## src/rtl/mod3_stream_gen.sv

```systemverilog
// Serial stimulus source for the mod-3 ones-detector path: emits 3*groups ones
// separated by a programmable zero gap and flags the third one of every group.
module mod3_stream_gen #(
    parameter int CNT_W = 8,
    parameter int GAP_W = 4
) (
    input  logic             clk,
    input  logic             rst_n,
    input  logic             start,
    input  logic [CNT_W-1:0] groups,
    input  logic [GAP_W-1:0] gap,
    output logic             dout,
    output logic             busy,
    output logic             group_end,
    output logic             done
);

    typedef enum logic [1:0] {
        IDLE,
        ONE,
        GAP,
        DONE
    } state_t;

    state_t           state;
    logic [GAP_W-1:0] gap_r;
    logic [GAP_W-1:0] gap_cnt;
    logic [1:0]       phase;
    logic [CNT_W-1:0] remaining;

    // Outputs are loaded with the values of the state being entered, so phase
    // always names the position of the upcoming (or current) one in its group.
    always_ff @(posedge clk or negedge rst_n) begin
        if (!rst_n) begin
            state     <= IDLE;
            gap_r     <= '0;
            gap_cnt   <= '0;
            phase     <= '0;
            remaining <= '0;
            dout      <= 1'b0;
            busy      <= 1'b0;
            group_end <= 1'b0;
            done      <= 1'b0;
        end else begin
            case (state)
                IDLE: begin
                    dout      <= 1'b0;
                    busy      <= 1'b0;
                    group_end <= 1'b0;
                    done      <= 1'b0;
                    if (start) begin
                        if (groups != '0) begin
                            gap_r     <= gap;
                            remaining <= groups;
                            phase     <= '0;
                            gap_cnt   <= '0;
                            state     <= ONE;
                            dout      <= 1'b1;
                            busy      <= 1'b1;
                        end else begin
                            state <= DONE;
                            done  <= 1'b1;
                        end
                    end
                end

                ONE: begin
                    if (phase == 2'd2) begin
                        remaining <= remaining - CNT_W'(1);
                        phase     <= '0;
                    end else begin
                        phase <= phase + 2'd1;
                    end

                    // No gap follows the final one of the transfer.
                    if (phase == 2'd2 && remaining == CNT_W'(1)) begin
                        state     <= DONE;
                        dout      <= 1'b0;
                        busy      <= 1'b0;
                        group_end <= 1'b0;
                        done      <= 1'b1;
                    end else if (gap_r != '0) begin
                        state     <= GAP;
                        gap_cnt   <= '0;
                        dout      <= 1'b0;
                        group_end <= 1'b0;
                    end else begin
                        state     <= ONE;
                        dout      <= 1'b1;
                        group_end <= (phase == 2'd1);
                    end
                end

                GAP: begin
                    if (gap_cnt == gap_r - GAP_W'(1)) begin
                        gap_cnt   <= '0;
                        state     <= ONE;
                        dout      <= 1'b1;
                        group_end <= (phase == 2'd2);
                    end else begin
                        gap_cnt <= gap_cnt + GAP_W'(1);
                    end
                end

                DONE: begin
                    done  <= 1'b0;
                    state <= IDLE;
                end

                default: begin
                    state     <= IDLE;
                    dout      <= 1'b0;
                    busy      <= 1'b0;
                    group_end <= 1'b0;
                    done      <= 1'b0;
                end
            endcase
        end
    end

endmodule

```

## config.mk

```make
export PLATFORM = asap7
export DESIGN_NAME = mod3_stream_gen
export DESIGN_NICKNAME = d
export VERILOG_FILES = /design/src/rtl/mod3_stream_gen.sv
export SDC_FILE = /design/constraint.sdc
export NUM_CORES = 1
export LEC_CHECK = 0
export ABC_AREA = 0
export BUFFER_PORTS_ARGS = -buffer_cell BUFx4_ASAP7_75t_R
export CAP_MARGIN = 20
export CORE_MARGIN = 0.75
export CORE_UTILIZATION = 60
export CORNER = TC
export CTS_BUF_LIST = BUFx4_ASAP7_75t_R
export DETAILED_ROUTE_END_ITERATION = 6
export GPL_TIMING_DRIVEN = 0
export PLACE_DENSITY = 0.86
export SYNTH_ARGS = -nofsm -noshare
export SYNTH_HDL_FRONTEND = slang
export SYNTH_SLANG_ARGS = --single-unit
export TNS_END_PERCENT = 20
```

## constraint.sdc

```tcl
# times in ps, capacitances in fF
create_clock -name clk -period 310 [get_ports clk]
set_input_delay 46.5 -clock clk [delete_from_list [all_inputs] [get_ports clk]]
set_output_delay 46.5 -clock clk [all_outputs]
set_load 3 [all_outputs]
```

# Word-level counts from Yosys, hierarchy flattened
# Index checks and enable logic that the tools add are counted.
[op_classes]
add_sub_neg = 4
n_mul = 0
n_div = 0
order_cmp = 0
n_eq_ne = 14
n_shift = 0
muxes = 36
bitwise = 0
n_reduce_logical = 15
[op_table]
columns = ["cell", "n"]
rows = [
  ["8-bit two-way mux", 3],
  ["4-bit two-way mux", 5],
  ["2-bit two-way mux", 8],
  ["8-bit one-hot mux with 2 select lines", 1],
  ["2-bit != test (second input constant)", 7],
  ["1-bit two-way mux", 12],
  ["4-bit one-hot mux with 3 select lines", 1],
  ["1-bit one-hot mux with 3 select lines", 3],
  ["8-bit by 1-bit equality test with 1-bit output (second input constant)", 1],
  ["2-bit one-hot mux with 4 select lines", 1],
  ["2-bit AND reduction", 4],
  ["8-bit nonzero test", 1],
  ["8-bit by 1-bit subtractor with 8-bit output (second input constant)", 1],
  ["2-bit equality test (second input constant)", 3],
  ["3-bit AND reduction", 2],
  ["3-bit nonzero test", 2],
  ["5-bit AND reduction", 1],
  ["4-bit by 1-bit adder with 4-bit output (second input constant)", 1],
  ["2-bit by 1-bit equality test with 1-bit output (second input constant)", 2],
  ["4-bit equality test", 1],
  ["2-bit one-hot mux with 2 select lines", 1],
  ["4-bit AND reduction", 1],
  ["4-bit nonzero test", 1],
  ["4-bit by 1-bit subtractor with 4-bit output (second input constant)", 1],
  ["5 further kinds", 5],
]
[word_totals]
register_bits = 24
latch_bits = 0
ramBits = 0
mem_bits_ro = 0
word_cells = 78
memories = 0

# Depth between registers and ports, before layout
# Gate-level depths: netlist of run 1.
[logic_depth]
depth_word = 4
depth_mapped = 7

# Least setup slack after synthesis of run 1
# Ideal clock, no wire load.
[synth_timing]
path_type = "reg-to-reg"
start = "register gap_cnt[2]"
end = "register dout"
setup_time_ps = 26.7
t_arrival_ps = 238.9
setup_slack_ps = 44.4
stages_incl_launch_ff = 7
path_buffers = 0
synth_period_minus_slack_ps = 265.6
path_cell_list = "DFFASRHQNx1 -> XNOR2x2 -> AND5x1 -> AO21x1 -> OAI21x1 -> OA211x2 -> AOI211x1"
[synth_via]
elab_chain_cells = 3
[synth_rtl]
columns = ["item", "line", "text"]
rows = [
  ["from (decl)", "27", "logic [GAP_W-1:0] gap_cnt;"],
  ["from (signal assigned)", "101", "gap_cnt <= gap_cnt + GAP_W'(1);"],
  ["4-bit equality test", "95", "if (gap_cnt == gap_r - GAP_W'(1)) begin"],
  ["2-bit != test (no source line)", "n/a", ""],
  ["2-bit AND reduction (no source line)", "n/a", ""],
  ["to (signal assigned)", "89", "dout <= 1'b1;"],
  ["to (signal assigned)", "98", "dout <= 1'b1;"],
  ["to (signal assigned)", "112", "dout <= 1'b0;"],
  ["to (decl)", "12", "output logic dout,"],
]
# Every way passes these cells.
# A chain may end at the register's enable or synchronous reset.

# Final worst setup path of run 1
[layout_timing]
start = "register remaining[1]"
end = "register remaining[7]"
[layout_via]
elab_chain_cells = 3
[layout_rtl]
columns = ["item", "line", "text"]
rows = [
  ["from (decl)", "29", "logic [CNT_W-1:0] remaining;"],
  ["from (signal assigned)", "54", "remaining <= groups;"],
  ["from (signal assigned)", "69", "remaining <= remaining - CNT_W'(1);"],
  ["8-bit by 1-bit subtractor with 8-bit output", "69", ""],
  ["8-bit two-way mux", "68", "if (phase == 2'd2) begin"],
  ["8-bit one-hot mux with 2 select lines", "45", "case (state)"],
]
# Every way passes these cells. The select of a mux whose other input is x is not followed.

==> impl_metrics.tcl, run 1 <==
set metrics [dict create \
    dr_wl_m4_um 35 \
    grt_first_pass_wirelength_um 668 \
    clock_root_buffer "BUFx4_ASAP7_75t_R" \
    number_of_buffers_inserted_for_hold_repair_after_clock_tree_synthesis 1 \
    critical-path-max-stage-delay_ps 82 \
    postSynth.asyncResetShare 1.00 \
    clk-insertion-delay-late_ps 55 \
    fp.dieW_um 7.64 \
    drt_drc_violations_left 0 \
    post_drt_via_cell_ratio 6.74 \
    die_h_um 7.64 \
    fill_cells 189 \
    run_status "finished, final reports clean" \
    grt_pass1_vias 1588 \
    dr.first_iter.drc_count 20 \
    route.final.wire_length_um 402 \
    antenna_cells 0 \
    cts_made_buffers 3 \
    antenna_left 0 \
    worst_clock_skew_ps 3.58 \
    ctsResizeCount 0 \
    globalRoute.totalOverflow 0 \
    fmax_ghz 3.57 \
    grt_start_max_net_pins 25 \
    initial_utilization 0.623 \
    port-buffer-count 18 \
    start_kind "flop" \
    number_of_hold_violations_in_the_final_report 0 \
    route.layer.m2.wl_um 142 \
    synth.largest_area_cell "DFFASRHQNx1_ASAP7_75t_R" \
    synth-warning-count 1 \
    post_synth_most_frequent_cells "DFFASRHQNx1_ASAP7_75t_R, AO21x1_ASAP7_75t_R, INVx1_ASAP7_75t_R" \
    replace_congestion 0.508 \
    report.final.setup_viol 0 \
    proportion_of_netlist_area_held_by_the_largest_area_contributor 0.403 \
    min_period_over_period 0.903 \
    syn2layout_area_growth_pct 20.3 \
    post_synthesis_xor_xnor_area_fraction 0.0213 \
    critical_path_class "flop to flop" \
    cts_htree_levels 1 \
    floorplan.core_area_um2 36.2 \
    vias 1712 \
    post-dp-hpwl_um 312 \
    cell_variety_after_synth 32 \
    crit_arrival_ps 333 \
    dominant_combinational_cell_family_by_area_after_synthesis "compound AO/OA/AOI/OAI gates" \
    design_area_um2 27.2 \
    hold-worst-slack_ps 12.2 \
    slew_violations 0 \
    synth.yosys.seq_area_share 0.403 \
    fp.dieArea_um2 58.3 \
    critPathLaunch "remaining[1]" \
    leakagePower_uw 0.0191 \
    layout-drive-gt1-share 0.314 \
    clock_sinks 24 \
    powerDensity_mw_per_mm2 19300 \
    placed_area_um2 26.7 \
    num-nets-final 226 \
    netlist_area_um2 22.6 \
    timing.critical_path.fanout_max 6 \
    critPathSlowestCell "DFFASRHQNx1_ASAP7_75t_R" \
    crit_path_cell_trace "AND4x1 > AND3x1 > AO21x1 > NAND3x1 > OA211x2 > AO21x2" \
    average_cell_area_after_synthesis_um2 0.138 \
    globalRouteTotalUtil 0.0888 \
    synthesis.instances 164 \
    fin_tns_setup_ps 0 \
    worst_ep_required_time_ps 363 \
    ir_worst_vdd_v 0.00563 \
    pin_count 19 \
    yosys.cell_count.top_type "DFFASRHQNx1_ASAP7_75t_R" \
    post_layout_power_uw 523 \
    adder_and_majority_cell_fraction_of_the_synthesized_area 0 \
    detailedRoute.firstPassIterationCount 2 \
    clkTransAtPathRegs_ps 27 \
    synth_seq_cells 24 \
    worst_r2r_startpoint "remaining[1]" \
    post_cts.repair.setup_buffers 0 \
    synth_top_cells_by_area "DFFASRHQNx1_ASAP7_75t_R, AO21x1_ASAP7_75t_R, OA211x2_ASAP7_75t_R" \
    synth_compound_gate_area_share 0.307 \
    routedWlPerCell_um 1.58 \
    std_cell_rows 22 \
    max_cap_viol 0 \
    basic_gate_share_of_the_synthesized_area_counting_and_or_nand_and_nor_cells 0.209 \
    setup_repair_after_global_routing_missed_its_margin "false" \
    cts_max_path_buffers 2 \
    worst_slew_pin_slew_ps 60.3 \
    postLayoutCoreUtil 0.749 \
    synthFlopType "DFFASRHQNx1_ASAP7_75t_R" \
    tritoncts "built" \
    critical_path.endpoint_type "flop" \
    finalCriticalPeriod_ps 280 \
    relative_max_transition_margin 0.812 \
    dr_wl_m3_um 216 \
    timing.hold.worst.class "input pin to asynchronous set/reset pin" \
]
-- final timing paths --
path                       cells after the start           end  slack (ps)
max in group asynchronous                      2      phase[1]         278
setup reg to reg                               6  remaining[7]          30
setup / recovery                               6  remaining[7]          30
min in group clk                               2      gap_r[3]          16
hold reg to reg                                1  remaining[3]          62
hold / removal                                 2      state[0]          12
-- worst max-delay path, delay by kind of cell (launching register included) --
| kind | cells | cell delay [ps] |
|---|---|---|
| AO/OA/AOI/OAI | 3 | 90 |
| flip-flops | 1 | 82 |
| AND/OR/NAND/NOR | 3 | 106 |
-- state kept, by name (all words and copies together) (netlist names) --
name	cells
gap_cnt	4
remaining	8
group_end	1
phase	2
busy	1
done	1
state	2
dout	1
gap_r	4
-- cells by family after synthesis --
logic type / Yosys count
buf+inv: 22
simple gates: 50
other cells: 1
xor+xnor: 3
compound gates: 64
flops: 24
-- report_power, final --
group          internal [uW]  switching [uW]
Sequential               142            45.5
Combinational            139             149
Clock                   19.0            28.7
Total                    300             223
-- per-layer routing --
layer  share of wire  global-route usage
M2              0.35               0.194
M3              0.54               0.197
M4             0.087              0.0187
M5             0.020              0.0190
M6                 0                   0
M7                 0                   0
-- stage by stage --
| step | cells | worst slack [ps] |
|---|---|---|
| detailed placement | 249 | 6.94 |
| floorplan | 187 | 44.4 |
| global route | 254 | 24.2 |
| CTS | 254 | 32.1 |
| global placement | 249 | 7.50 |
| finish | 254 | 30.0 |
-- final cells by class --
cell class | instances | area (um^2) | share of cell area
Sequential cell | 24 | 9.10 | 0.335
Multi-Input combinational cell | 117 | 12.1 | 0.447
Timing Repair Buffer | 19 | 1.91 | 0.0703
Tie cell | 24 | 1.05 | 0.0386
Clock buffer | 3 | 0.306 | 0.0113
Buffer | 6 | 0.598 | 0.0220
Tap cell | 44 | 1.28 | 0.0472
Inverter | 16 | 0.714 | 0.0263
Clock inverter | 1 | 0.0729 | 0.00268
-- cells in the final DEF, fill, tap and decap left out, types with 2 or more instances in the layout --
| cell type | netlist | final |
|---|---|---|
| AND2x2_ASAP7_75t_R | 8 | 8 |
| AND3x1_ASAP7_75t_R | 11 | 11 |
| AND4x1_ASAP7_75t_R | 4 | 4 |
| AO21x1_ASAP7_75t_R | 23 | 23 |
| AOI21x1_ASAP7_75t_R | 6 | 6 |
| AOI22x1_ASAP7_75t_R | 3 | 3 |
| BUFx2_ASAP7_75t_R | 3 | 4 |
| BUFx4_ASAP7_75t_R | 0 | 21 |
| BUFx6f_ASAP7_75t_R | 2 | 2 |
| DFFASRHQNx1_ASAP7_75t_R | 24 | 24 |
| INVx1_ASAP7_75t_R | 15 | 15 |
| NAND2x1_ASAP7_75t_R | 6 | 6 |
| NOR2x1_ASAP7_75t_R | 9 | 9 |
| OA211x2_ASAP7_75t_R | 10 | 10 |
| OA21x2_ASAP7_75t_R | 9 | 9 |
| OAI21x1_ASAP7_75t_R | 6 | 6 |
| OAI22x1_ASAP7_75t_R | 4 | 4 |
| OR3x1_ASAP7_75t_R | 5 | 5 |
| TIEHIx1_ASAP7_75t_R | 1 | 24 |
| XNOR2x2_ASAP7_75t_R | 2 | 2 |
(Power assumes the default switching activity.)
==> run 2, diff against run 1 <==
--- a/config.mk
+++ b/config.mk
@@ -8,6 +8,7 @@
 export ABC_AREA = 0
 export BUFFER_PORTS_ARGS = -buffer_cell BUFx4_ASAP7_75t_R
 export CAP_MARGIN = 20
+export CORE_ASPECT_RATIO = 1.2
 export CORE_MARGIN = 0.75
 export CORE_UTILIZATION = 60
 export CORNER = TC
==> run 2 against run 1 <==
Effect of this change:
- utilization grew 0.75 points
- sequential power about the same
- final cell count is 1.6% higher
- routed wire length up 4.0%
- total power is essentially flat
- via count is 2.3% lower
- non-clock buffer count unchanged
- fmax rose by 0.61%
- first-iteration DRC count is 110% higher
- register-to-register slack better by 2 ps
- critical path type unchanged
==> impl_metrics.tcl, run 2 (synthesis gave the netlist of run 1 again) <==
set metrics [dict create \
    grt_pass1_vias 1644 \
    run_status "finished, final reports clean" \
    timing.hold.worst.class "input pin to asynchronous set/reset pin" \
    crit_path_cell_trace "AND4x1 > AND3x1 > AO21x1 > NAND3x1 > OA211x2 > AO21x2" \
    ir_worst_vdd_v 0.00900 \
    worst_clock_skew_ps 3.53 \
    globalRoute.totalOverflow 0 \
    finalCriticalPeriod_ps 278 \
    worst_ep_required_time_ps 363 \
    dr_wl_m4_um 21 \
    pin_count 19 \
    ctsResizeCount 0 \
    number_of_hold_violations_in_the_final_report 0 \
    dr_wl_m3_um 246 \
    start_kind "flop" \
    timing.critical_path.fanout_max 6 \
    cts_made_buffers 3 \
    vias 1672 \
    fp.dieW_um 7.10 \
    critPathSlowestCell "DFFASRHQNx1_ASAP7_75t_R" \
    most-common-layout-cells "DFFASRHQNx1_ASAP7_75t_R, TIEHIx1_ASAP7_75t_R, AO21x1_ASAP7_75t_R" \
    max_cap_viol 0 \
    cts_max_path_buffers 2 \
    largest_register_ffs 8 \
    antenna_left 0 \
    powerDensity_mw_per_mm2 19200 \
    sequential_fraction_of_design_power 0.360 \
    route.final.wire_length_um 418 \
    globalRouteTotalUtil 0.0965 \
    grt_first_pass_wirelength_um 714 \
    layout-drive-gt1-share 0.314 \
    number_of_buffers_inserted_for_hold_repair_after_clock_tree_synthesis 1 \
    leakagePower_uw 0.0191 \
    comb_power_share 0.550 \
    post_drt_via_cell_ratio 6.48 \
    finalWorstSetupSlack_ps 31.7 \
    min_period_over_period 0.898 \
    critical_path.endpoint_type "flop" \
    critical_path_class "flop to flop" \
    initial_utilization 0.627 \
    antenna_cells 0 \
    post-dp-hpwl_um 336 \
    num-nets-final 226 \
    crit_arrival_ps 331 \
    drt_drc_violations_left 0 \
    route.layer.m2.wl_um 136 \
    clock_root_buffer "BUFx4_ASAP7_75t_R" \
    tritoncts "built" \
    setup_repair_after_global_routing_missed_its_margin "false" \
    slew_violations 0 \
    port-buffer-count 18 \
    critPathLaunch "remaining[1]" \
    clk-insertion-delay-late_ps 54 \
    dr.first_iter.drc_count 41 \
    detailedRoute.firstPassIterationCount 4 \
    clock_sinks 24 \
    registers_with_the_most_flip_flops "remaining x8, gap_cnt x4, gap_r x4" \
    pre_cts_slack_ps 6.63 \
    fin_tns_setup_ps 0 \
    post_cts.repair.setup_buffers 0 \
    critical_path_buf_inv_count 0 \
    worst_slew_pin_slew_ps 69.7 \
    replace_congestion 0.517 \
    timing.critical_path.max_delay_family "simple AND/OR/NAND/NOR gates" \
    syn2layout_area_growth_pct 20.8 \
    clock_share_of_power 0.090 \
    fmax_ghz 3.59 \
    internal_power_uw 300 \
    largest-register "remaining" \
    relative_max_transition_margin 0.782 \
    clkTransAtPathRegs_ps 26 \
    grt_start_max_net_pins 25 \
    critical-path-max-stage-delay_ps 82 \
    report.final.setup_viol 0 \
    p_sw_frac 0.425 \
    fp.dieArea_um2 58.4 \
    std_cell_rows 24 \
    routedWlPerCell_um 1.62 \
    net-switching-power_uw 222 \
    cts_htree_levels 1 \
    die_h_um 8.22 \
    worst_r2r_startpoint "remaining[1]" \
    floorplan.core_area_um2 36.0 \
]
-- run 2: cell counts in the layout (fill, tap and decap cells not counted) --
No cell type changed its count.
-- run 2: final timing paths --
kind / slack, ps / cells after the start / to
worst max-delay path: 32 / 6 / remaining[7]
worst min-delay path: 11 / 2 / remaining[6]
worst max register to register: 32 / 6 / remaining[7]
worst min register to register: 62 / 1 / remaining[3]
max in group asynchronous: 275 / 2 / remaining[2]
min in group clk: 17 / 2 / gap_r[3]
-- run 2: area by class of cell --
| cell class | instances | area (um^2) |
|---|---|---|
| clock buffer | 3 | 0.306 |
| multi-input combinational | 117 | 12.1 |
| inverter | 16 | 0.714 |
| tap | 48 | 1.40 |
| timing repair buffer | 19 | 1.91 |
| buffer | 6 | 0.598 |
| sequential | 24 | 9.10 |
| tie | 24 | 1.05 |
| clock inverter | 1 | 0.0729 |
| fill | 199 | 8.76 |
-- run 2: power groups by stage --
stage	combinational, uW	sequential [uW]	clock, uW
floorplan	246	184	0
global placement	280	189	0
detailed placement	286	191	0
CTS	288	188	47.9
global route	303	192	50.6
finish	288	188	47.2
-- run 2: layer usage --
layer	GRT usage	share of wire
M2	0.191	0.33
M3	0.222	0.59
M4	0.0166	0.050
M5	0.0331	0.031
M6	0	0
M7	0	0
-- run 2: stage by stage --
| stage | hold WS [ps] | cells | cell area, um^2 | util | total power, uW |
|---|---|---|---|---|---|
| floorplan | 25.3 | 187 | 23.6 | - | 430 |
| global placement | 59.1 | 253 | 26.8 | 0.744 | 469 |
| detailed placement | 59.2 | 253 | 26.8 | 0.744 | 478 |
| CTS | 12.6 | 258 | 27.3 | 0.757 | 524 |
| global route | 10.6 | 258 | 27.3 | 0.757 | 545 |
| finish | 10.8 | 258 | 27.3 | 0.757 | 523 |
==> run 3, diff against run 2 <==
--- a/config.mk
+++ b/config.mk
@@ -6,16 +6,18 @@
 export NUM_CORES = 1
 export LEC_CHECK = 0
 export ABC_AREA = 0
-export BUFFER_PORTS_ARGS = -buffer_cell BUFx4_ASAP7_75t_R
+export BUFFER_PORTS_ARGS = -buffer_cell BUFx2_ASAP7_75t_R
 export CAP_MARGIN = 20
+export CELL_PAD_IN_SITES_DETAIL_PLACEMENT = 1
+export CELL_PAD_IN_SITES_GLOBAL_PLACEMENT = 2
 export CORE_ASPECT_RATIO = 1.2
 export CORE_MARGIN = 0.75
-export CORE_UTILIZATION = 60
+export CORE_UTILIZATION = 40
 export CORNER = TC
 export CTS_BUF_LIST = BUFx4_ASAP7_75t_R
 export DETAILED_ROUTE_END_ITERATION = 6
 export GPL_TIMING_DRIVEN = 0
-export PLACE_DENSITY = 0.86
+export PLACE_DENSITY = 0.85
 export SYNTH_ARGS = -nofsm -noshare
 export SYNTH_HDL_FRONTEND = slang
 export SYNTH_SLANG_ARGS = --single-unit
==> run 3 against run 2 <==
Effect of this change:
- the flow now finishes with violations (negative hold slack)
- first-iteration DRC count shrank 15%
- final cell count grew 4.3%
- clock power rose by 2%
- routed wire length up 12%
- combinational power decreased by 2%
- highest routed layer unchanged
- register-to-register slack lost 3 ps
- clock skew decreased by 0.79 ps
- hold slack worse by 12 ps
- critical path depth is the same
- utilization shrank 27 points
- worst setup slack got worse by 3.4 ps
- die area grew 39%
==> impl_metrics.tcl, run 3 (synthesis gave the netlist of run 1 again) <==
set metrics [dict create \
    run_status "complete, but fails checks" \
    violations "negative hold slack" \
    setup_repair_after_global_routing_missed_its_margin "false" \
    std_cell_rows 30 \
    die_h_um 9.73 \
    post_cts.repair.setup_buffers 0 \
    fill_cells 388 \
    most-common-layout-cells "DFFASRHQNx1_ASAP7_75t_R, TIEHIx1_ASAP7_75t_R, AO21x1_ASAP7_75t_R" \
    grt_pass1_vias 1674 \
    worst_clock_skew_ps 2.75 \
    finalCriticalPeriod_ps 282 \
    worst_slew_pin_slew_ps 122 \
    floorplan.core_area_um2 55.1 \
    clkTransAtPathRegs_ps 27 \
    r2r.worst_path.cells 6 \
    report.final.setup_viol 0 \
    post-dp-hpwl_um 370 \
    worst_r2r_startpoint "gap_cnt[2]" \
    route.final.wire_length_um 470 \
    globalRouteTotalUtil 0.0749 \
    clock_root_buffer "BUFx4_ASAP7_75t_R" \
    crit_arrival_ps 333 \
    hold-worst-slack_ps -0.908 \
    ctsResizeCount 0 \
    detailedRoute.firstPassIterationCount 3 \
    min_period_over_period 0.909 \
    syn2layout_area_growth_pct 19.7 \
    globalRoute.totalOverflow 0 \
    vias 1710 \
    replace_congestion 0.548 \
    fp.dieW_um 8.36 \
    routedWlPerCell_um 1.75 \
    cts_max_path_buffers 2 \
    registers_with_the_most_flip_flops "remaining x8, gap_cnt x4, gap_r x4" \
    antenna_cells 0 \
    clock_sinks 24 \
    post_drt_via_cell_ratio 6.36 \
    start_kind "flop" \
    fp.dieArea_um2 81.3 \
    critical_path_class "flop to flop" \
    largest_register_ffs 8 \
    grt_start_max_net_pins 25 \
    fmax_ghz 3.55 \
    largest-register "remaining" \
    ir_worst_vdd_v 0.00323 \
    initial_utilization 0.410 \
    powerDensity_mw_per_mm2 19200 \
    antenna_left 0 \
    relative_max_transition_margin 0.618 \
    rr_endpoint "gap_cnt[1]" \
    tritoncts "built" \
    worst_ep_required_time_ps 361 \
    max_cap_viol 0 \
    cts_made_buffers 3 \
    cts_htree_levels 1 \
    dr.first_iter.drc_count 35 \
    clk-insertion-delay-late_ps 54 \
    critical_path.endpoint_type "flop" \
    leakagePower_uw 0.0181 \
    number_of_buffers_inserted_for_hold_repair_after_clock_tree_synthesis 0 \
    number_of_hold_violations_in_the_final_report 1 \
    layout-drive-gt1-share 0.311 \
    drt_drc_violations_left 0 \
    num-nets-final 225 \
    worst-r2r-setup-slack_ps 28 \
    port-buffer-count 18 \
    grt_first_pass_wirelength_um 783 \
    timing.hold.worst.class "input pin to asynchronous set/reset pin" \
    timing.critical_path.fanout_max 8 \
    pin_count 19 \
    fin_tns_setup_ps 0 \
    slew_violations 0 \
]
run 3: cell count changes in the layout (fill, tap and decap cells not counted), sizes merged:
| cell | previous run | this run |
|---|---|---|
| BUF | 28 | 27 |
run 3: critical path: stages, from the launching register on:
cell and delay, ps:
DFFASRHQNx1_ASAP7_75t_R 78, XNOR2x2_ASAP7_75t_R 40, AND5x1_ASAP7_75t_R 42, AO21x1_ASAP7_75t_R 21, OAI21x1_ASAP7_75t_R 26, OA211x2_ASAP7_75t_R 47, AO21x1_ASAP7_75t_R 23
run 3: where the power goes:
group / leakage, uW / internal [uW] / total (uW) / switching (uW)
clock network: 0.000435 / 19.0 / 48.1 / 29.1
logic: 0.0136 / 134 / 283 / 149
registers: 0.00404 / 142 / 188 / 46.1
total: 0.0181 / 294 / 519 / 225
run 3: worst max path at each step:
stage	from	to	depth (start not counted)
after floorplan	gap_cnt[2]	dout	6
after global routing	gap_cnt[2]	dout	6
final	gap_cnt[2]	gap_cnt[1]	6
after detailed placement	groups[3]	remaining[0]	8
after global placement	groups[3]	remaining[0]	8
after CTS	gap_cnt[2]	gap_cnt[1]	6
run 3: metrics by stage:
step                 util  worst slack (ps)  total power (uW)  cell area (um^2)  cells
floorplan               -              44.4               430              23.6    187
finish              0.490              28.3               519              27.0    269
CTS                 0.490              29.6               522              27.0    269
global route        0.490              23.1               541              27.0    269
global placement    0.484              12.7               468              26.7    265
detailed placement  0.484              14.0               475              26.7    265
run 3: cell type report:
class / count / area (um^2) / area share
buffer: 6 / 0.598 / 0.0221
clock inverter: 1 / 0.0729 / 0.00270
multi-input combinational: 117 / 12.1 / 0.449
sequential: 24 / 9.10 / 0.337
clock buffer: 3 / 0.306 / 0.0113
tie: 24 / 1.05 / 0.0388
tap: 60 / 1.75 / 0.0647
inverter: 16 / 0.714 / 0.0264
timing repair buffer: 18 / 1.31 / 0.0485
run 3: per-layer routing:
layer  part of all wire  track usage  routed length [um]  vias to the layer above
M2                 0.35        0.153                 165                      972
M6                    0            0                   0                        0
M3                 0.57        0.170                 267                       76
M7                    0            0                   0                        -
M5                0.028       0.0207                  13                        0
M4                0.051       0.0167                  24                       12
M1                    -            -                   -                      650
